$ cat src/rtl/burst_deserializer_pkg.sv
// ---------------------------------------------------------------------------
// burst_deserializer_pkg
// Shared definitions for the burst deserializer slice.
//   DESER_WIDTH : default burst / word width, shared with the iterator that
//                 generates the 16-cycle sampling window.
//   state_t     : collection FSM states.
// ---------------------------------------------------------------------------
package burst_deserializer_pkg;

  localparam int DESER_WIDTH = 16;

  typedef enum logic {
    IDLE    = 1'b0,
    COLLECT = 1'b1
  } state_t;

endpackage : burst_deserializer_pkg

$ cat src/rtl/burst_deserializer_if.sv
// ---------------------------------------------------------------------------
// burst_deserializer_if
// Valid/ready read port of the deserializer's one-entry holding register.
//   word       : holding-register contents (producer -> consumer)
//   word_valid : holding register holds an unconsumed word
//   rd_ready   : consumer accepts the word on this edge (consumer -> producer)
// Modports: master = deserializer side, slave = consumer side.
// ---------------------------------------------------------------------------
interface burst_deserializer_if
  import burst_deserializer_pkg::*;
#(
  parameter int WIDTH = DESER_WIDTH
);

  logic [WIDTH-1:0] word;
  logic             word_valid;
  logic             rd_ready;

  modport master (
    output word,
    output word_valid,
    input  rd_ready
  );

  modport slave (
    input  word,
    input  word_valid,
    output rd_ready
  );

endinterface : burst_deserializer_if

$ cat src/rtl/burst_deserializer_output_holding_reg.sv
// ---------------------------------------------------------------------------
// output_holding_reg
// One-entry valid/ready holding register with commit, pop and sticky overrun.
//   clk, rst_n   : clock, asynchronous active-low reset
//   commit       : a new word is offered this edge (commit_data)
//   commit_data  : word to store on commit
//   rd_ready     : consumer ready; with word_valid forms a transfer
//   clr_status   : synchronous clear of overrun (a simultaneous set wins)
//   word         : stored word, stable while valid and not transferred
//   word_valid   : register holds an unconsumed word
//   overrun      : sticky, a committed word was dropped because it was full
// A commit is accepted when the register is empty or is being popped on the
// same edge; otherwise the new word is dropped and the old one is kept.
// ---------------------------------------------------------------------------
module output_holding_reg
  import burst_deserializer_pkg::*;
#(
  parameter int WIDTH = DESER_WIDTH
) (
  input  logic             clk,
  input  logic             rst_n,
  input  logic             commit,
  input  logic [WIDTH-1:0] commit_data,
  input  logic             rd_ready,
  input  logic             clr_status,
  output logic [WIDTH-1:0] word,
  output logic             word_valid,
  output logic             overrun
);

  logic pop;
  logic accept;

  assign pop    = word_valid && rd_ready;
  assign accept = commit && (!word_valid || rd_ready);

  // NOTE: the data register is reset along with its valid bit because the
  // word output is architecturally visible as zero after reset; a pure
  // datapath register that nobody reads before valid could skip the reset.
  always_ff @(posedge clk or negedge rst_n) begin
    if (!rst_n) begin
      word       <= '0;
      word_valid <= 1'b0;
      overrun    <= 1'b0;
    end else begin
      if (accept) begin
        word       <= commit_data;
        word_valid <= 1'b1;
      end else if (pop) begin
        word_valid <= 1'b0;
      end

      // Set has priority over clear so a drop is never lost.
      if (commit && !accept) begin
        overrun <= 1'b1;
      end else if (clr_status) begin
        overrun <= 1'b0;
      end
    end
  end

endmodule : output_holding_reg

$ cat src/rtl/burst_deserializer.sv
// ---------------------------------------------------------------------------
// burst_deserializer
// Samples one serial bit per cycle while the iterator window (en) is high and
// assembles a WIDTH-bit word. When the window closes the bit count is checked;
// a correct-length word is committed to a one-entry holding register drained
// over a valid/ready port.
//   clk, rst_n  : clock, asynchronous active-low reset
//   en          : burst window, high for WIDTH consecutive cycles per burst
//   sdata       : serial data, sampled on every edge with en=1
//   clr_status  : synchronous clear of the sticky overrun flag
//   rd          : valid/ready read port (word, word_valid, rd_ready)
//   len_err     : one-cycle pulse, burst closed with bit count != WIDTH
//   overrun     : sticky, a good word was dropped because the register was full
//   busy        : registered, high while in COLLECT
// ---------------------------------------------------------------------------
module burst_deserializer
  import burst_deserializer_pkg::*;
#(
  parameter int WIDTH     = DESER_WIDTH,
  parameter bit MSB_FIRST = 1'b1,
  parameter int CNT_W     = $clog2(WIDTH + 2)
) (
  input  logic                 clk,
  input  logic                 rst_n,
  input  logic                 en,
  input  logic                 sdata,
  input  logic                 clr_status,
  burst_deserializer_if.master rd,
  output logic                 len_err,
  output logic                 overrun,
  output logic                 busy
);

  localparam logic [CNT_W-1:0] CNT_FULL = CNT_W'(WIDTH);
  localparam logic [CNT_W-1:0] CNT_SAT  = CNT_W'(WIDTH + 1);

  state_t           state;
  logic [WIDTH-1:0] sr;
  logic [WIDTH-1:0] sr_shifted;
  logic [CNT_W-1:0] cnt;
  logic             commit;

  // Shift direction decides where the first sampled bit ends up after
  // exactly WIDTH shifts: word[WIDTH-1] when MSB-first, word[0] otherwise.
  generate
    if (MSB_FIRST) begin : g_msb_first
      assign sr_shifted = {sr[WIDTH-2:0], sdata};
    end else begin : g_lsb_first
      assign sr_shifted = {sdata, sr[WIDTH-1:1]};
    end
  endgenerate

  // Commit is evaluated on the closing edge itself so word_valid rises on
  // the first edge that samples en=0.
  assign commit = (state == COLLECT) && !en && (cnt == CNT_FULL);

  // NOTE: all state in this block uses non-blocking assignments so every
  // register sees the pre-edge value of the others (cnt compare vs update).
  always_ff @(posedge clk or negedge rst_n) begin
    if (!rst_n) begin
      state   <= IDLE;
      sr      <= '0;
      cnt     <= '0;
      len_err <= 1'b0;
      busy    <= 1'b0;
    end else begin
      len_err <= 1'b0;
      case (state)
        IDLE: begin
          if (en) begin
            sr    <= sr_shifted;
            cnt   <= CNT_W'(1);
            state <= COLLECT;
            busy  <= 1'b1;
          end
        end
        COLLECT: begin
          if (en) begin
            // Long bursts keep shifting; the count saturates one past full
            // so it can never wrap back to a "correct" length.
            sr <= sr_shifted;
            if (cnt != CNT_SAT) begin
              cnt <= cnt + CNT_W'(1);
            end
          end else begin
            len_err <= (cnt != CNT_FULL);
            cnt     <= '0;
            state   <= IDLE;
            busy    <= 1'b0;
          end
        end
        default: begin
          state <= IDLE;
          busy  <= 1'b0;
        end
      endcase
    end
  end

  output_holding_reg #(
    .WIDTH (WIDTH)
  ) u_hold (
    .clk         (clk),
    .rst_n       (rst_n),
    .commit      (commit),
    .commit_data (sr),
    .rd_ready    (rd.rd_ready),
    .clr_status  (clr_status),
    .word        (rd.word),
    .word_valid  (rd.word_valid),
    .overrun     (overrun)
  );

endmodule : burst_deserializer

$ cat src/flat_wrapper.sv
// flat-port wrapper written by rule: the top's interface ports become plain ports
module burst_deserializer_flat import burst_deserializer_pkg::*;
#(
  parameter int WIDTH     = DESER_WIDTH,
  parameter bit MSB_FIRST = 1'b1,
  parameter int CNT_W     = $clog2(WIDTH + 2)
)
  (clk, rst_n, en, sdata, clr_status, len_err, overrun, busy, rd_word, rd_word_valid, rd_rd_ready);
  burst_deserializer_if #(.WIDTH(WIDTH)) rd_i ();
  input  logic clk;
  input  logic rst_n;
  input  logic en;
  input  logic sdata;
  input  logic clr_status;
  output logic len_err;
  output logic overrun;
  output logic busy;
  output wire logic [$bits(rd_i.word)-1:0] rd_word;
  output wire logic [$bits(rd_i.word_valid)-1:0] rd_word_valid;
  input wire logic [$bits(rd_i.rd_ready)-1:0] rd_rd_ready;
  assign rd_word = rd_i.word;
  assign rd_word_valid = rd_i.word_valid;
  assign rd_i.rd_ready = rd_rd_ready;
  burst_deserializer #(.WIDTH(WIDTH), .MSB_FIRST(MSB_FIRST), .CNT_W(CNT_W)) u_core (.clk(clk), .rst_n(rst_n), .en(en), .sdata(sdata), .clr_status(clr_status), .rd(rd_i), .len_err(len_err), .overrun(overrun), .busy(busy));
endmodule
$ cat config.mk
export PLATFORM = ihp-sg13g2
export DESIGN_NAME = burst_deserializer_flat
export DESIGN_NICKNAME = d
export VERILOG_FILES = /design/src/rtl/burst_deserializer_pkg.sv /design/src/rtl/burst_deserializer_if.sv /design/src/rtl/burst_deserializer_output_holding_reg.sv /design/src/rtl/burst_deserializer.sv /design/src/flat_wrapper.sv
export SDC_FILE = /design/constraint.sdc
export NUM_CORES = 1
export LEC_CHECK = 0
export ABC_CLOCK_PERIOD_IN_PS = 1590
export BUFFER_PORTS_ARGS = -buffer_cell sg13g2_buf_2
export CAP_MARGIN = 20
export CORE_ASPECT_RATIO = 1.1
export CORE_MARGIN = 24
export CORE_UTILIZATION = 55
export DETAILED_ROUTE_END_ITERATION = 10
export GPL_ROUTABILITY_DRIVEN = 0
export PLACE_DENSITY = 0.85
export SLEW_MARGIN = 20
export SYNTH_ARGS = -nofsm -noshare
export SYNTH_HDL_FRONTEND = slang
export SYNTH_SLANG_ARGS = --single-unit
$ cat constraint.sdc
create_clock -name clk -period 1.59 [get_ports clk]
set_clock_uncertainty 0.05 [all_clocks]
set_input_delay 0.477 -clock clk [delete_from_list [all_inputs] [get_ports clk]]
set_output_delay 0.477 -clock clk [all_outputs]
set_load 0.01 [all_outputs]
$ cat ihp-sg13g2_excerpts/config.mk
# Some lines of ihp-sg13g2/config.mk
# A value set with ?= is a default, which the design's own settings replace.
export DONT_USE_CELLS += \
sg13g2_lgcp_1 \
sg13g2_sighold \
sg13g2_slgcp_1 \
sg13g2_dfrbp_2
export IO_PLACER_V ?= Metal2
export IO_PLACER_H ?= Metal3
export CORE_MARGIN ?= 17.5
export PLACE_DENSITY ?= 0.65
export MIN_ROUTING_LAYER    ?= Metal2
export MAX_ROUTING_LAYER    ?= Metal5
$ cat ihp-sg13g2_excerpts/tech.lef
# Some lines of ihp-sg13g2/lef/sg13g2_tech.lef
LAYER Metal1
  TYPE ROUTING ;
  DIRECTION HORIZONTAL ;
  PITCH 0.42 ;
  WIDTH 0.16 ;
END Metal1
LAYER Metal2
  TYPE ROUTING ;
  DIRECTION VERTICAL ;
  PITCH 0.48 ;
  WIDTH 0.20 ;
END Metal2
LAYER Metal3
  TYPE ROUTING ;
  DIRECTION HORIZONTAL ;
  PITCH 0.42 ;
  WIDTH 0.20 ;
END Metal3
LAYER Metal4
  TYPE ROUTING ;
  DIRECTION VERTICAL ;
  PITCH 0.48 ;
  WIDTH 0.20 ;
END Metal4
LAYER Metal5
  TYPE ROUTING ;
  DIRECTION HORIZONTAL ;
  PITCH 0.42 ;
  WIDTH 0.20 ;
END Metal5
# Some lines of ihp-sg13g2/lef/sg13g2_stdcell.lef
SITE CoreSite
  CLASS CORE ;
  SIZE 0.48 BY 3.78 ;
END CoreSite
$ cat ihp-sg13g2_excerpts/setRC.tcl
# Some lines of ihp-sg13g2/setRC.tcl
# kohm/um and pF/um, for estimates until the routed wires are extracted.
set_layer_rc -layer Metal2 -resistance 2.53519E-03 -capacitance 1.69121E-04
set_layer_rc -layer Metal3 -resistance 1.54329E-03 -capacitance 1.82832E-04
set_layer_rc -layer Metal4 -resistance 6.31424E-04 -capacitance 1.66454E-04
set_layer_rc -layer Metal5 -resistance 6.84051E-04 -capacitance 8.57431E-05
set_wire_rc -signal -resistance 2.07259E-03 -capacitance 1.73072E-04
set_wire_rc -clock -resistance 2.48603E-03 -capacitance 1.44812E-04
$ cat ihp-sg13g2_excerpts/cells.lib
/* An excerpt, not the whole library; the values are those that the flow read. Cells: for some kinds
   of gate, the type with the most total area after synthesis (run 1). Some cells of the worst setup
   path after synthesis (run 1) are included. Delay tables are given for some arcs of that path, cut
   to the rows and columns near its slews and loads. Of an arc's conditions, only those that set its
   delay on the path are kept. Further tables are examples, with their first few index points only.
   Other cells, attributes and tables are omitted. */
/* ihp-sg13g2/lib/sg13g2_stdcell_typ_1p20V_25C.lib */
library (sg13g2_stdcell_typ_1p20V_25C) {
  delay_model : table_lookup;
  capacitive_load_unit (1,pf);
  leakage_power_unit : "1pW";
  time_unit : "1ns";
  voltage_unit : "1V";
  nom_temperature : 25;
  nom_voltage : 1.2;
  operating_conditions (sg13g2_stdcell_typ_1p20V_25C) {
    process : 1;
    temperature : 25;
    voltage : 1.2;
  }
  power_lut_template (POWER_7x7ds1) {
    variable_1 : input_transition_time;
    variable_2 : total_output_net_capacitance;
  }
  lu_table_template (TIMING_DELAY_7x7ds1) {
    variable_1 : input_net_transition;
    variable_2 : total_output_net_capacitance;
  }
  power_lut_template (passive_POWER_7x1ds1) {
    variable_1 : input_transition_time;
  }
  cell (sg13g2_buf_16) {
    area : 45.36;
    cell_leakage_power : 1385.39;
    pin (X) {
      direction : "output";
      function : "A";
      max_capacitance : 4.8;
    }
    pin (A) {
      direction : "input";
      capacitance : 0.0170499;
    }
  }
  cell (sg13g2_buf_4) {
    area : 14.5152;
    pin (X) {
      direction : "output";
      function : "A";
      max_capacitance : 1.2;
      timing () {
        related_pin : "A";
        timing_sense : positive_unate;
        timing_type : combinational;
        cell_fall (TIMING_DELAY_7x7ds1) {
          index_1 ("0.0186, 0.0966");
          index_2 ("0.001, 0.0936");
          values ( \
            "0.0624446, 0.126646", \
            "0.0998451, 0.165055" \
          );
        }
      }
    }
    pin (A) {
      direction : "input";
      capacitance : 0.00370215;
    }
  }
  cell (sg13g2_dfrbpq_1) {
    area : 48.9888;
    cell_leakage_power : 510.516;
    pin (Q) {
      direction : "output";
      function : "IQ";
      max_capacitance : 0.3;
    }
    pin (CLK) {
      direction : "input";
      capacitance : 0.00276968;
      internal_power () {
        rise_power (passive_POWER_7x1ds1) {
          index_1 ("0.0186, 0.0966");
          values ( \
            "0.0110468, 0.0106605" \
          );
        }
      }
    }
    pin (D) {
      direction : "input";
      capacitance : 0.00141962;
    }
    pin (RESET_B) {
      direction : "input";
      capacitance : 0.00508666;
    }
    ff (IQ,IQN) {
      clear : "RESET_B'";
      clocked_on : "CLK";
      next_state : "D";
    }
  }
  cell (sg13g2_mux2_1) {
    area : 18.144;
    cell_leakage_power : 246.339;
    pin (X) {
      direction : "output";
      function : "(!S*A0)+(S*A1)";
      max_capacitance : 0.3;
      timing () {
        related_pin : "S";
        timing_sense : negative_unate;
        timing_type : combinational;
        when : "(A0 * !A1)";
        cell_rise (TIMING_DELAY_7x7ds1) {
          index_1 ("0.0186, 0.0966, 0.174");
          index_2 ("0.001, 0.0234");
          values ( \
            "0.115562, 0.184804", \
            "0.148863, 0.218209", \
            "0.169573, 0.238893" \
          );
        }
      }
      internal_power () {
        related_pin : "S";
        rise_power (POWER_7x7ds1) {
          index_1 ("0.0186, 0.0966");
          index_2 ("0.001, 0.0234, 0.039");
          values ( \
            "0.00907677, 0.00945737, 0.00948487", \
            "0.00898543, 0.00934673, 0.00940513" \
          );
        }
      }
    }
    pin (A0) {
      direction : "input";
      capacitance : 0.00278055;
    }
    pin (A1) {
      direction : "input";
      capacitance : 0.00288461;
    }
    pin (S) {
      direction : "input";
      capacitance : 0.00505031;
    }
  }
  cell (sg13g2_nand2_1) {
    area : 7.2576;
    cell_leakage_power : 81.2456;
    pin (Y) {
      direction : "output";
      function : "!(A*B)";
      max_capacitance : 0.3;
    }
    pin (A) {
      direction : "input";
      capacitance : 0.00288593;
    }
    pin (B) {
      direction : "input";
      capacitance : 0.00297812;
    }
  }
  cell (sg13g2_nand2b_1) {
    area : 9.072;
    pin (Y) {
      direction : "output";
      function : "!(!A_N*B)";
      max_capacitance : 0.3;
      timing () {
        related_pin : "A_N";
        timing_sense : positive_unate;
        timing_type : combinational;
        cell_fall (TIMING_DELAY_7x7ds1) {
          index_1 ("0.0966, 0.174");
          index_2 ("0.001, 0.0234, 0.039");
          values ( \
            "0.0948581, 0.191487, 0.25572", \
            "0.11484, 0.211766, 0.276001" \
          );
        }
      }
    }
    pin (A_N) {
      direction : "input";
      capacitance : 0.00224218;
    }
    pin (B) {
      direction : "input";
      capacitance : 0.00302537;
    }
  }
  cell (sg13g2_nand4_1) {
    area : 10.8864;
    pin (Y) {
      direction : "output";
      function : "!(A*B*C*D)";
      max_capacitance : 0.3;
      timing () {
        related_pin : "B";
        timing_sense : negative_unate;
        timing_type : combinational;
        cell_fall (TIMING_DELAY_7x7ds1) {
          index_1 ("0.0186, 0.0966");
          index_2 ("0.001, 0.0234");
          values ( \
            "0.0712232, 0.249198", \
            "0.0971045, 0.281225" \
          );
        }
      }
    }
    pin (A) {
      direction : "input";
      capacitance : 0.00287103;
    }
    pin (B) {
      direction : "input";
      capacitance : 0.00301034;
    }
    pin (C) {
      direction : "input";
      capacitance : 0.00302907;
    }
    pin (D) {
      direction : "input";
      capacitance : 0.00299934;
    }
  }
  cell (sg13g2_nor2b_1) {
    area : 9.072;
    pin (Y) {
      direction : "output";
      function : "!(A+!B_N)";
      max_capacitance : 0.3;
      timing () {
        related_pin : "A";
        timing_sense : negative_unate;
        timing_type : combinational;
        cell_rise (TIMING_DELAY_7x7ds1) {
          index_1 ("0.0186, 0.0966, 0.174");
          index_2 ("0.001, 0.0234");
          values ( \
            "0.035322, 0.168088", \
            "0.0582541, 0.20336", \
            "0.0706163, 0.236802" \
          );
        }
      }
    }
    pin (A) {
      direction : "input";
      capacitance : 0.00292348;
    }
    pin (B_N) {
      direction : "input";
      capacitance : 0.00226593;
    }
  }
}
# After elaboration in Yosys (flattened, before gate mapping)
# Index checks and enable logic that the tools add are counted.
# word_totals
reg_bits	42
in_bits	6
# op_classes
bitwise_logic	1
add_sub_neg	1
reduce_logical	13
eq_ne	6
mux	15
# op_table
op	count
two-way mux 16 bit	1
two-way mux 5 bit	3
!= test 5 bit (second input constant)	2
case mux 5 bit (2 select lines)	1
two-way mux 1 bit	9
adder 5 x 1 -> 5 bit (second input constant)	1
== test 5 bit (second input constant)	1
logical AND 1 bit	5
!= test 2 bit (second input constant)	2
AND reduction 2 bit	2
nonzero test 2 bit	2
zero test 1 bit	3
!= test 3 bit (second input constant)	1
case mux 1 bit (2 select lines)	1
logical OR 1 bit	1
inverter 1 bit	1

# Logic depth before layout (Yosys ltp)
# Gate-level depths: netlist (run 1).
# logic_depth
depth_word	7
depth_mapped	6

# Hierarchy
# From an unflattened synthesis (run 1), not the netlist that was laid out.
# hier_totals
cells_unflattened	116
hier_area_um2	3080.8
# modules_own_cells
mod	cells_each	area_each_um2	seq_area_each_um2	n_inst
burst_deserializer	75	1818.0	1175.7	1
output_holding_reg	41	1262.8	881.8	1

# Worst setup path after synthesis (run 1)
# OpenSTA, ideal clock, no wires.
# synth_path
path_type	input port to flip-flop
from	input en
to	register u_core.u_hold.word[10]
cell_stages	6
setup_ps	118
t_required_ps	1422
arrival_time_ps	1105
path_buffers	2
path_slack_ps	317
cell_sequence	nor2b_1 -> nand4_1 -> nand2b_1 -> buf_4 -> buf_16 -> mux2_1
# synth_between
elab_chain_cells	4
# synth_lines
item	line_no	source
start: declaration	flat_wrapper.sv:12	input logic en;
zero test 1 bit	burst_deserializer.sv:55	assign commit = (state == COLLECT) && !en && (cnt == CNT_FULL);
logical AND 1 bit (2 in a row)	burst_deserializer.sv:55	
logical AND 1 bit	burst_deserializer_output_holding_reg.sv:35	assign accept = commit && (!word_valid || rd_ready);
end signal: assignment	burst_deserializer_output_holding_reg.sv:47	word <= commit_data;
end: declaration	burst_deserializer_output_holding_reg.sv:26	output logic [WIDTH-1:0] word,
# Every way passes these cells.
# A chain may end at the register's enable or synchronous reset.

# Final worst setup path (run 1)
# layout_path
from	input en
to	register u_core.u_hold.word[9]
# The elaborated chain is that of the path after synthesis.

# Cells and area after synthesis (run 1), for the excerpt's cell types
# synth_cell_usage
lib_cell	count	area_um2
dfrbpq_1	42	2057.5
mux2_1	32	580.6
nand2_1	7	50.8
buf_16	1	45.4
nand2b_1	4	36.3
nand4_1	2	21.8
nor2b_1	2	18.1
buf_4	1	14.5
types not in the excerpt (13)	26	241.3
all cells	117	3066.3

# Cell delays on the worst setup path before layout (run 1)
# OpenSTA, ideal clock, no wires.
# synth_launch
path_type	input port to flip-flop
input_arrival_ns	0.4770
# synth_arcs
lib_cell	arc	edges	input_slew_ns	fanout	load_pF	cell_delay_ns
nor2b_1	A to Y	fall to rise	0.0000	2	0.0056	0.0568
nand4_1	B to Y	rise to fall	0.0656	3	0.0082	0.1454
nand2b_1	A_N to Y	fall to fall	0.1306	1	0.0036	0.1146
buf_4	A to X	fall to fall	0.0394	7	0.0468	0.1043
buf_16	A to X	fall to fall	0.0501	10	0.0500	0.0869
mux2_1	S to X	fall to rise	0.0263	1	0.0014	0.1201
# synth_path_end
arrival_time_ns	1.1052
t_required_ns	1.4218
path_slack_ns	0.3166

==> key figures, run 1 <==
Outcome
  • Run status: completed

Global route
  • Antenna violations before repair: 0
  • Total gr overflow: 0
  • Largest net degree at the start of global routing: 9
  • Total track usage: 4.38%
  • Wire length of the first global-routing pass: 7050 µm
  • Via count of the first global-routing pass: 1052

Setup path
  • Startpoint of the lowest-slack register-to-register path: u_core.cnt[4]
  • Delay contributed by the slowest stage of the critical path: 0.19 ns
  • Data arrival time of the critical path: 1.28 ns
  • Startpoint type of the worst setup path: input port
  • Cells along the critical path: buf_2, nor2b_1, nand4_1, nand2b_1, buf_1, mux2_1
  • CP Class: in2reg
  • Required time at the endpoint of the critical path: 1.64 ns
  • Cell type of the slowest stage on the worst timing path: sg13g2_buf_1
  • Crit path launch: en
  • Endpoint type of the worst setup path: register
  • Maximum fanout encountered on the critical timing path: 8

STA
  • Max_slew headroom: 91.2%
  • Actual transition at the worst max-transition pin: 0.220 ns
  • Tcrit/Tclk final: 76.9%
  • Highest clock rate: 818 MHz
  • RSZ-0062 raised after global routing: false
  • Setup total negative slack: 0 ns
  • Max-fanout violation count: 0
  • Minimum clock period after layout: 1.22 ns
  • Number of pins exceeding their max-slew limit in the final report: 0
  • Worst slack on hold paths: 0.247 ns
  • Endpoints failing setup: 0
  • Final hold vios: 0

Clock network
  • CTS HTree Levels: 3
  • TritonCTS clock tree: built
  • Resize count post-CTS: 0
  • Number of buffers inserted during clock tree synthesis: 9
  • Total number of clock tree sinks: 42
  • Clock root buffer master: sg13g2_buf_4
  • Insertion delay to the later sink of the worst-skew pair: 0.22 ns
  • Number of buffers on the longest clock path: 2
  • Hold Buf Count CTS: 0
  • Post-CTS repair timing setup buffer count: 0
  • CTS clock-pin slew for the worst setup and hold paths: 0.04 ns

Place
  • I/O Buffers: 25
  • Detailed Place HPWL: 3360 µm
  • Post-Place Cells: 153
  • Area after detailed placement: 3330 µm²

Cells and area
  • Final non-filler cell total: 168
  • Share of cells above drive strength 1: 21.4%
  • Layout Area Growth over Synthesis: 13.8%
  • Antenna diode count: 0
  • Final nets: 170
  • Area of all placed cells without fillers: 3490 µm²

Yosys
  • Total nets after synthesis: 123
  • Register area share after synthesis: 67.1%
  • Number of register bits inferred by synthesis: 42
  • Post-synthesis area per instance: 26.2 µm²
  • Cell with the most instances after synthesis: sg13g2_dfrbpq_1
  • Total of warnings raised by yosys: 1
  • Cell taking the most area after synthesis: sg13g2_dfrbpq_1
  • Top post-synthesis cells by area: sg13g2_dfrbpq_1 (67%), sg13g2_mux2_1 (19%), sg13g2_nand2_1 (1.7%)
  • Library cells used by synthesis: 21
  • Leading register cell type out of synthesis: sg13g2_dfrbpq_1
  • Cell count after synthesis: 117
  • Proportion of netlist area held by the largest area contributor: 67.1%
  • Syn Std Cell Area: 3070 µm²
  • Top cells by instance count after synthesis: sg13g2_dfrbpq_1 (42), sg13g2_mux2_1 (32), sg13g2_nand2_1 (7)

Floorplan
  • Standard-cell rows: 20
  • N_taps: 0
  • Core Footprint: 5370 µm²
  • Initial cell density of the core: 57.1%
  • Die height: 126 µm
  • Width of the chip: 119 µm
  • Number of top-level pins: 26
  • Full die area: 15100 µm²

Job
  • Maximum capacitance violations: 0

Route
  • Post-detailed-route count of antenna-violating nets: 0
  • Average routed wire per standard cell: 26.1 µm
  • DRC violation total after the first TritonRoute iteration: 24
  • Via density per instance: 5.91
  • Number of iterations in the first detailed-routing pass: 4
  • DRC violation count after routing: 0
  • Total wirelength of the detailed-routed design: 4390 µm
  • Via Count: 993

Min path
  • Tightest Hold Check Type: reg2reg
  • Hold_sp: u_core.u_hold.overrun

Power
  • Maximum vdd drop: 3.62 mV
  • Power per cell area: 664 nW/µm²
  • Leakage Power: 142 nW
registers in the layout, summed over array words and instances, names as in the netlist:
name,count
u_core.len_err,1
u_core.u_hold.word,16
u_core.u_hold.overrun,1
u_core.u_hold.word_valid,1
u_core.busy,1
u_core.sr,16
u_core.cnt,5
u_core.state,1
placed cells by master (no fill, tap or decap), drive strengths merged:
| cell type | n |
|---|---|
| and2 | 1 |
| dfrbpq | 42 |
| or3 | 1 |
| nor2 | 2 |
| mux2 | 32 |
| nand2 | 7 |
| nand4 | 2 |
| a21oi | 4 |
| nor2b | 3 |
| a22oi | 1 |
| buf | 49 |
| a21o | 1 |
| nand2b | 4 |
| inv | 10 |
| xor2 | 2 |
| o21ai | 5 |
| nand3 | 2 |
metal layers:
metal | vias to the layer above | GRT usage [%] | wire length [µm] | share of wire, %
Metal5 | - | 0 | 0 | 0
Metal4 | 0 | 0 | 38 | 0.87
Metal1 | 540 | - | - | -
Metal3 | 17 | 6.29 | 1810 | 41
Metal2 | 436 | 11.9 | 2540 | 58
worst max-delay path, delay by kind of cell:
family | cells | cell delay (ns)
muxes | 1 | 0.18
buffers and inverters | 2 | 0.27
and+or+nand+nor | 3 | 0.35
final cells by class:
type,instances,area (µm²)
multi-input combinational,67,913
sequential,42,2060
fill,243,1880
inverter,4,21.8
clock inverter,6,32.7
timing repair buffer,40,336
clock buffer,9,131
worst paths after layout:
path / cells after the start / end / slack, ns
setup / recovery: 6 / u_core.u_hold.word[9] / 0.37
hold / removal: 2 / u_core.u_hold.overrun / 0.25
setup reg to reg: 5 / u_core.u_hold.word[9] / 0.40
hold reg to reg: 2 / u_core.u_hold.overrun / 0.25
max in group asynchronous: 2 / u_core.u_hold.word[11] / 0.78
min in group asynchronous: 2 / u_core.cnt[1] / 0.55
cells by family after synthesis:
family | after synthesis | share of synthesized area, %
compound gates | 11 | 3.43
xor+xnor | 2 | 0.947
buf+inv | 8 | 3.14
flops | 42 | 67.1
mux | 32 | 18.9
simple gates | 22 | 6.45
per-stage QoR:
step | setup WS, ns | power, mW | util (%)
2_1_floorplan | 0.317 | 1.81 | -
3_3_place_gp | 0.182 | 1.87 | 62.0
3_5_place_dp | 0.136 | 1.88 | 62.0
4_1_cts | 0.375 | 2.33 | 65.0
5_1_grt | 0.312 | 2.41 | 65.0
6_report | 0.367 | 2.32 | 65.0
power by group:
part           switching (mW)  total, mW  internal, mW
combinational          0.0516      0.143        0.0917
clock                   0.233      0.453         0.219
sequential             0.0825       1.72          1.64
total                   0.367       2.32          1.95
Note: power is estimated with default switching activity, not from simulation.
==> run 2, diff against run 1 <==
--- a/config.mk
+++ b/config.mk
@@ -5,15 +5,15 @@
 export SDC_FILE = /design/constraint.sdc
 export NUM_CORES = 1
 export LEC_CHECK = 0
-export ABC_CLOCK_PERIOD_IN_PS = 1590
+export ABC_CLOCK_PERIOD_IN_PS = 1120
 export BUFFER_PORTS_ARGS = -buffer_cell sg13g2_buf_2
 export CAP_MARGIN = 20
 export CORE_ASPECT_RATIO = 1.1
 export CORE_MARGIN = 24
-export CORE_UTILIZATION = 55
+export CORE_UTILIZATION = 50
 export DETAILED_ROUTE_END_ITERATION = 10
 export GPL_ROUTABILITY_DRIVEN = 0
-export PLACE_DENSITY = 0.85
+export PLACE_DENSITY = 0.82
 export SLEW_MARGIN = 20
 export SYNTH_ARGS = -nofsm -noshare
 export SYNTH_HDL_FRONTEND = slang
==> constraint.sdc (replaced) <==
create_clock -name clk -period 1.12 [get_ports clk]
set_clock_uncertainty 0.05 [all_clocks]
set_input_delay 0.336 -clock clk [delete_from_list [all_inputs] [get_ports clk]]
set_output_delay 0.336 -clock clk [all_outputs]
set_load 0.01 [all_outputs]
==> run 2 against run 1 <==
Via count increased by 6.2%. Core utilization decreased by 4.3 points. Combinational power increased by 55%. Global-route usage increased by 0.053 points. Count of clock-buffer cells in the layout unchanged. Sequential share of layout area decreased by 1.6 points. Largest power group unchanged.
==> key figures, run 2 (synthesis results as in run 1) <==
Clock network
  • TritonCTS clock tree: built
  • Post-CTS repair timing setup buffer count: 0
  • Total number of clock tree sinks: 42
  • Insertion delay to the later sink of the worst-skew pair: 0.23 ns
  • CTS clock-pin slew for the worst setup and hold paths: 0.04 ns
  • Hold Buf Count CTS: 0
  • Number of buffers on the longest clock path: 2
  • CTS HTree Levels: 3
  • Resize count post-CTS: 0
  • Clock root buffer master: sg13g2_buf_4
  • Number of buffers inserted during clock tree synthesis: 9

STA
  • Highest clock rate: 968 MHz
  • Max-fanout violation count: 0
  • Endpoints failing setup: 0
  • Final hold vios: 0
  • Worst slack on hold paths: 0.247 ns
  • Max_slew headroom: 91.4%
  • RSZ-0062 raised after global routing: false
  • Tcrit/Tclk final: 92.2%
  • Minimum clock period after layout: 1.03 ns
  • Actual transition at the worst max-transition pin: 0.217 ns
  • Worst-case setup margin in the final layout: 0.0869 ns
  • Number of pins exceeding their max-slew limit in the final report: 0

Route
  • Number of iterations in the first detailed-routing pass: 4
  • DRC violation count after routing: 0
  • DRC violation total after the first TritonRoute iteration: 47
  • Post-detailed-route count of antenna-violating nets: 0
  • Average routed wire per standard cell: 27.2 µm
  • Total wirelength of the detailed-routed design: 4810 µm
  • Via Count: 1055
  • Via density per instance: 5.96

Setup path
  • Required time at the endpoint of the critical path: 1.18 ns
  • Data arrival time of the critical path: 1.10 ns
  • Cell family with most CP delay: simple AND/OR/NAND/NOR gates
  • Cell type of the slowest stage on the worst timing path: sg13g2_dfrbpq_1
  • Maximum fanout encountered on the critical timing path: 5
  • Buffers and inverters on the worst path: 1
  • Endpoint type of the worst setup path: register
  • Register-to-Register Path Depth: 5
  • Delay contributed by the slowest stage of the critical path: 0.21 ns
  • Cells along the critical path: nor2_2, nand4_1, nand2b_2, buf_4, mux2_1
  • WP depth: 5
  • CP Class: reg2reg
  • Startpoint type of the worst setup path: register

Cells and area
  • Biggest regs: u_core.sr (16), u_core.u_hold.word (16), u_core.cnt (5)
  • Share of cells above drive strength 1: 23.7%
  • Final Core Density: 60.7%
  • Highest-count cells in the layout ignoring fill and taps: sg13g2_dfrbpq_1 (42), sg13g2_mux2_1 (32), sg13g2_buf_2 (27)
  • Most common library cell in the layout ignoring fill and taps: sg13g2_dfrbpq_1
  • Area of all placed cells without fillers: 3590 µm²
  • Layout Area Growth over Synthesis: 17.0%
  • Antenna diode count: 0
  • Number of fillers in the final layout: 289
  • Final nets: 179

Floorplan
  • Initial cell density of the core: 51.9%
  • Core Footprint: 5910 µm²
  • Full die area: 16000 µm²
  • Number of top-level pins: 26
  • Standard-cell rows: 21
  • N_taps: 0
  • Die height: 130 µm
  • Width of the chip: 123 µm

Power
  • Maximum vdd drop: 4.36 mV
  • Leakage Power: 167 nW
  • Portion of total power attributed to combinational logic: 6.7%
  • Pint: 2.77 mW
  • Power per cell area: 918 nW/µm²
  • Psw: 0.519 mW
  • Relative contribution of sequential cells to total power: 73.9%
  • Overall power after layout: 3.29 mW
  • Switching Fraction: 15.8%
  • Clk pwr share: 19.3%

Global route
  • Via count of the first global-routing pass: 1110
  • Total track usage: 4.43%
  • Total gr overflow: 0
  • Largest net degree at the start of global routing: 9
  • Wire length of the first global-routing pass: 7570 µm
  • Antenna violations before repair: 0

Min path
  • Tightest Hold Check Type: in2reg
  • Worst hold path depth: 2

Place
  • Area after detailed placement: 3420 µm²
  • I/O Buffers: 25
  • Setup WS pre-CTS: -0.102 ns
  • Detailed Place HPWL: 3780 µm

Outcome
  • Run status: completed

Job
  • Maximum capacitance violations: 0
run 2: layer usage:
layer / global-route usage, % / wire (µm)
Metal3: 5.88 / 1860
Metal2: 12.7 / 2810
Metal4: 0 / 136
Metal5: 0 / 6
run 2: final cells by class:
type                            instances  area (µm²)  area share, %
Timing Repair Buffer                   49         426           11.9
Sequential cell                        42        2060           57.4
Clock buffer                            9         131           3.64
Multi-Input combinational cell         67         918           25.6
Inverter                                4        21.8          0.607
Clock inverter                          6        32.7          0.910
run 2: worst paths after layout:
check | from | to | slack [ns]
setup / recovery | u_core.cnt[3] | u_core.u_hold.word[11] | 0.09
hold / removal | sdata | u_core.sr[0] | 0.25
setup reg to reg | u_core.cnt[3] | u_core.u_hold.word[11] | 0.09
hold reg to reg | u_core.u_hold.overrun | u_core.u_hold.overrun | 0.26
max in group asynchronous | rst_n | u_core.u_hold.word[13] | 0.43
min in group asynchronous | rst_n | u_core.u_hold.word[11] | 0.30
run 2: stage by stage:
| stage | setup TNS (ns) | instances |
|---|---|---|
| after CTS | 0 | 177 |
| after floorplan | 0 | 117 |
| after global routing | 0 | 177 |
| after global placement | -0.644 | 162 |
| final | 0 | 177 |
| after detailed placement | -1.47 | 162 |
run 2: power by group through the flow:
stage	Combinational [mW]	Clock, mW	Sequential, mW
after floorplan	0.148	0	2.43
after global placement	0.210	0	2.45
after detailed placement	0.220	0	2.46
after CTS	0.223	0.653	2.44
after global routing	0.241	0.715	2.46
final	0.222	0.637	2.43
==> run 3, diff against run 2 <==
--- a/config.mk
+++ b/config.mk
@@ -5,15 +5,15 @@
 export SDC_FILE = /design/constraint.sdc
 export NUM_CORES = 1
 export LEC_CHECK = 0
-export ABC_CLOCK_PERIOD_IN_PS = 1120
+export ABC_CLOCK_PERIOD_IN_PS = 1200
 export BUFFER_PORTS_ARGS = -buffer_cell sg13g2_buf_2
 export CAP_MARGIN = 20
 export CORE_ASPECT_RATIO = 1.1
 export CORE_MARGIN = 24
-export CORE_UTILIZATION = 50
+export CORE_UTILIZATION = 57
 export DETAILED_ROUTE_END_ITERATION = 10
 export GPL_ROUTABILITY_DRIVEN = 0
-export PLACE_DENSITY = 0.82
+export PLACE_DENSITY = 0.88
 export SLEW_MARGIN = 20
 export SYNTH_ARGS = -nofsm -noshare
 export SYNTH_HDL_FRONTEND = slang
==> constraint.sdc (replaced) <==
create_clock -name clk -period 1.2 [get_ports clk]
set_clock_uncertainty 0.05 [all_clocks]
set_input_delay 0.36 -clock clk [delete_from_list [all_inputs] [get_ports clk]]
set_output_delay 0.36 -clock clk [all_outputs]
set_load 0.01 [all_outputs]
==> run 3 against run 2 <==
Hold slack better by 0.0088 ns. Sequential share of layout area up 0.10 points. Clock power down 6.6%. Setup slack worse by 0.055 ns. Count of clock-buffer cells in the layout unchanged. Die area down 7.7%. Non-clock buffer count down 5. Highest routed layer is now Metal4. Combinational power down 15%. Core utilization up 11 points. Register-to-register slack worse by 0.05 ns.
==> key figures, run 3 (synthesis results as in run 1) <==
Global route
  • Antenna violations before repair: 0
  • Total track usage: 4.61%
  • Wire length of the first global-routing pass: 7330 µm
  • Largest net degree at the start of global routing: 9
  • Total gr overflow: 0
  • Via count of the first global-routing pass: 1076

STA
  • Max-fanout violation count: 0
  • Worst-case setup margin in the final layout: 0.0319 ns
  • Highest clock rate: 856 MHz
  • Number of pins exceeding their max-slew limit in the final report: 0
  • Actual transition at the worst max-transition pin: 0.219 ns
  • Endpoints failing setup: 0
  • Worst slack on hold paths: 0.256 ns
  • Max_slew headroom: 91.3%
  • Minimum clock period after layout: 1.17 ns
  • Final hold vios: 0
  • Tcrit/Tclk final: 97.3%

Floorplan
  • Width of the chip: 118 µm
  • Die height: 125 µm
  • Core Footprint: 5000 µm²
  • N_taps: 0
  • Number of top-level pins: 26
  • Full die area: 14700 µm²
  • Standard-cell rows: 19
  • Initial cell density of the core: 61.3%

Route
  • Total wirelength of the detailed-routed design: 4770 µm
  • Number of iterations in the first detailed-routing pass: 4
  • DRC violation count after routing: 0
  • Via density per instance: 6.16
  • Post-detailed-route count of antenna-violating nets: 0
  • Average routed wire per standard cell: 27.7 µm
  • DRC violation total after the first TritonRoute iteration: 49
  • Via Count: 1059

Cells and area
  • Total area of multi-input combinational cells: 922 µm²
  • Most common library cell in the layout ignoring fill and taps: sg13g2_dfrbpq_1
  • Final Core Density: 71.8%
  • Layout Area Growth over Synthesis: 17.0%
  • Biggest regs: u_core.sr (16), u_core.u_hold.word (16), u_core.cnt (5)
  • Highest-count cells in the layout ignoring fill and taps: sg13g2_dfrbpq_1 (40), sg13g2_mux2_1 (32), sg13g2_buf_2 (26)
  • Antenna diode count: 0
  • Number of fillers in the final layout: 207
  • Sequential cell area: 2060 µm²
  • Share of cells above drive strength 1: 25.6%
  • Final nets: 174

Setup path
  • Maximum fanout encountered on the critical timing path: 8
  • Required time at the endpoint of the critical path: 1.25 ns
  • Endpoint type of the worst setup path: register
  • Cell type of the slowest stage on the worst timing path: sg13g2_dfrbpq_1
  • Data arrival time of the critical path: 1.22 ns
  • CP Class: reg2reg
  • Startpoint type of the worst setup path: register
  • Cells along the critical path: nor2_2, nand4_1, nand2b_2, buf_4, buf_16, mux2_1
  • Delay contributed by the slowest stage of the critical path: 0.22 ns
  • Reg-to-reg slack, setup: 0.03 ns

Clock network
  • TritonCTS clock tree: built
  • Hold Buf Count CTS: 0
  • Total number of clock tree sinks: 42
  • CTS HTree Levels: 3
  • Clock root buffer master: sg13g2_buf_4
  • CTS clock-pin slew for the worst setup and hold paths: 0.05 ns
  • Insertion delay to the later sink of the worst-skew pair: 0.22 ns
  • Number of buffers inserted during clock tree synthesis: 9
  • Number of buffers on the longest clock path: 2

Place
  • I/O Buffers: 25
  • Setup WS pre-CTS: -0.111 ns
  • Detailed Place HPWL: 3600 µm

Job
  • Maximum capacitance violations: 0

Power
  • Overall power after layout: 3.07 mW
  • Maximum vdd drop: 5.38 mV
  • Leakage Power: 113 nW
  • Power per cell area: 855 nW/µm²

Min path
  • Tightest Hold Check Type: reg2reg

Outcome
  • Run status: completed
run 3: changes by cell type in the layout (fill, tap and decap cells not counted), sizes merged:
cell | before | now
buf | 58 | 53
run 3: timing repair:
item                       4_1_cts  5_1_grt
setup buffers                    0        2
gates resized for setup          0        5
setup endpoints to repair        0       16
run 3: area by class of cell:
class | instances | area share, %
multi-input cells | 67 | 25.7
clock inverters | 6 | 0.910
clock buffers | 9 | 3.64
repair buffers | 44 | 11.7
inverters | 4 | 0.607
flip-flops and latches | 42 | 57.5
run 3: per-stage QoR:
stage	instance area [µm²]	setup TNS, ns	instances
floorplan	3070	0	117
global placement	3390	-0.628	155
detailed placement	3390	-1.94	155
CTS	3550	0	170
global route	3590	-0.216	172
finish	3590	0	172
run 3: critical path: cells and delay by family (launching register included):
family	cells	cell delay (ns)
DFF	1	0.22
muxes	1	0.13
and+or+nand+nor	3	0.46
buffers and inverters	2	0.18
run 3: routing by layer:
layer / vias to the layer above / wire (µm) / track usage [%]
Metal1: 547 / - / -
Metal2: 491 / 2630 / 11.6
Metal3: 21 / 2040 / 7.30
Metal4: 0 / 98 / 0
Metal5: - / 0 / 0
run 3: worst paths after layout:
kind,start,end,cells past startpoint
max in group asynchronous,rst_n,u_core.u_hold.word[13],2
min in group asynchronous,rst_n,u_core.cnt[0],2
worst min-delay path,u_core.u_hold.overrun,u_core.u_hold.overrun,2
worst max-delay path,u_core.cnt[2],u_core.u_hold.word[11],6
worst max register to register,u_core.cnt[2],u_core.u_hold.word[11],6
worst min register to register,u_core.u_hold.overrun,u_core.u_hold.overrun,2
run 3: report_power, final:
group	internal (mW)	total, mW	switching (mW)
Combinational	0.123	0.189	0.0662
Clock	0.290	0.595	0.305
Sequential	2.17	2.28	0.109
Total	2.59	3.07	0.480
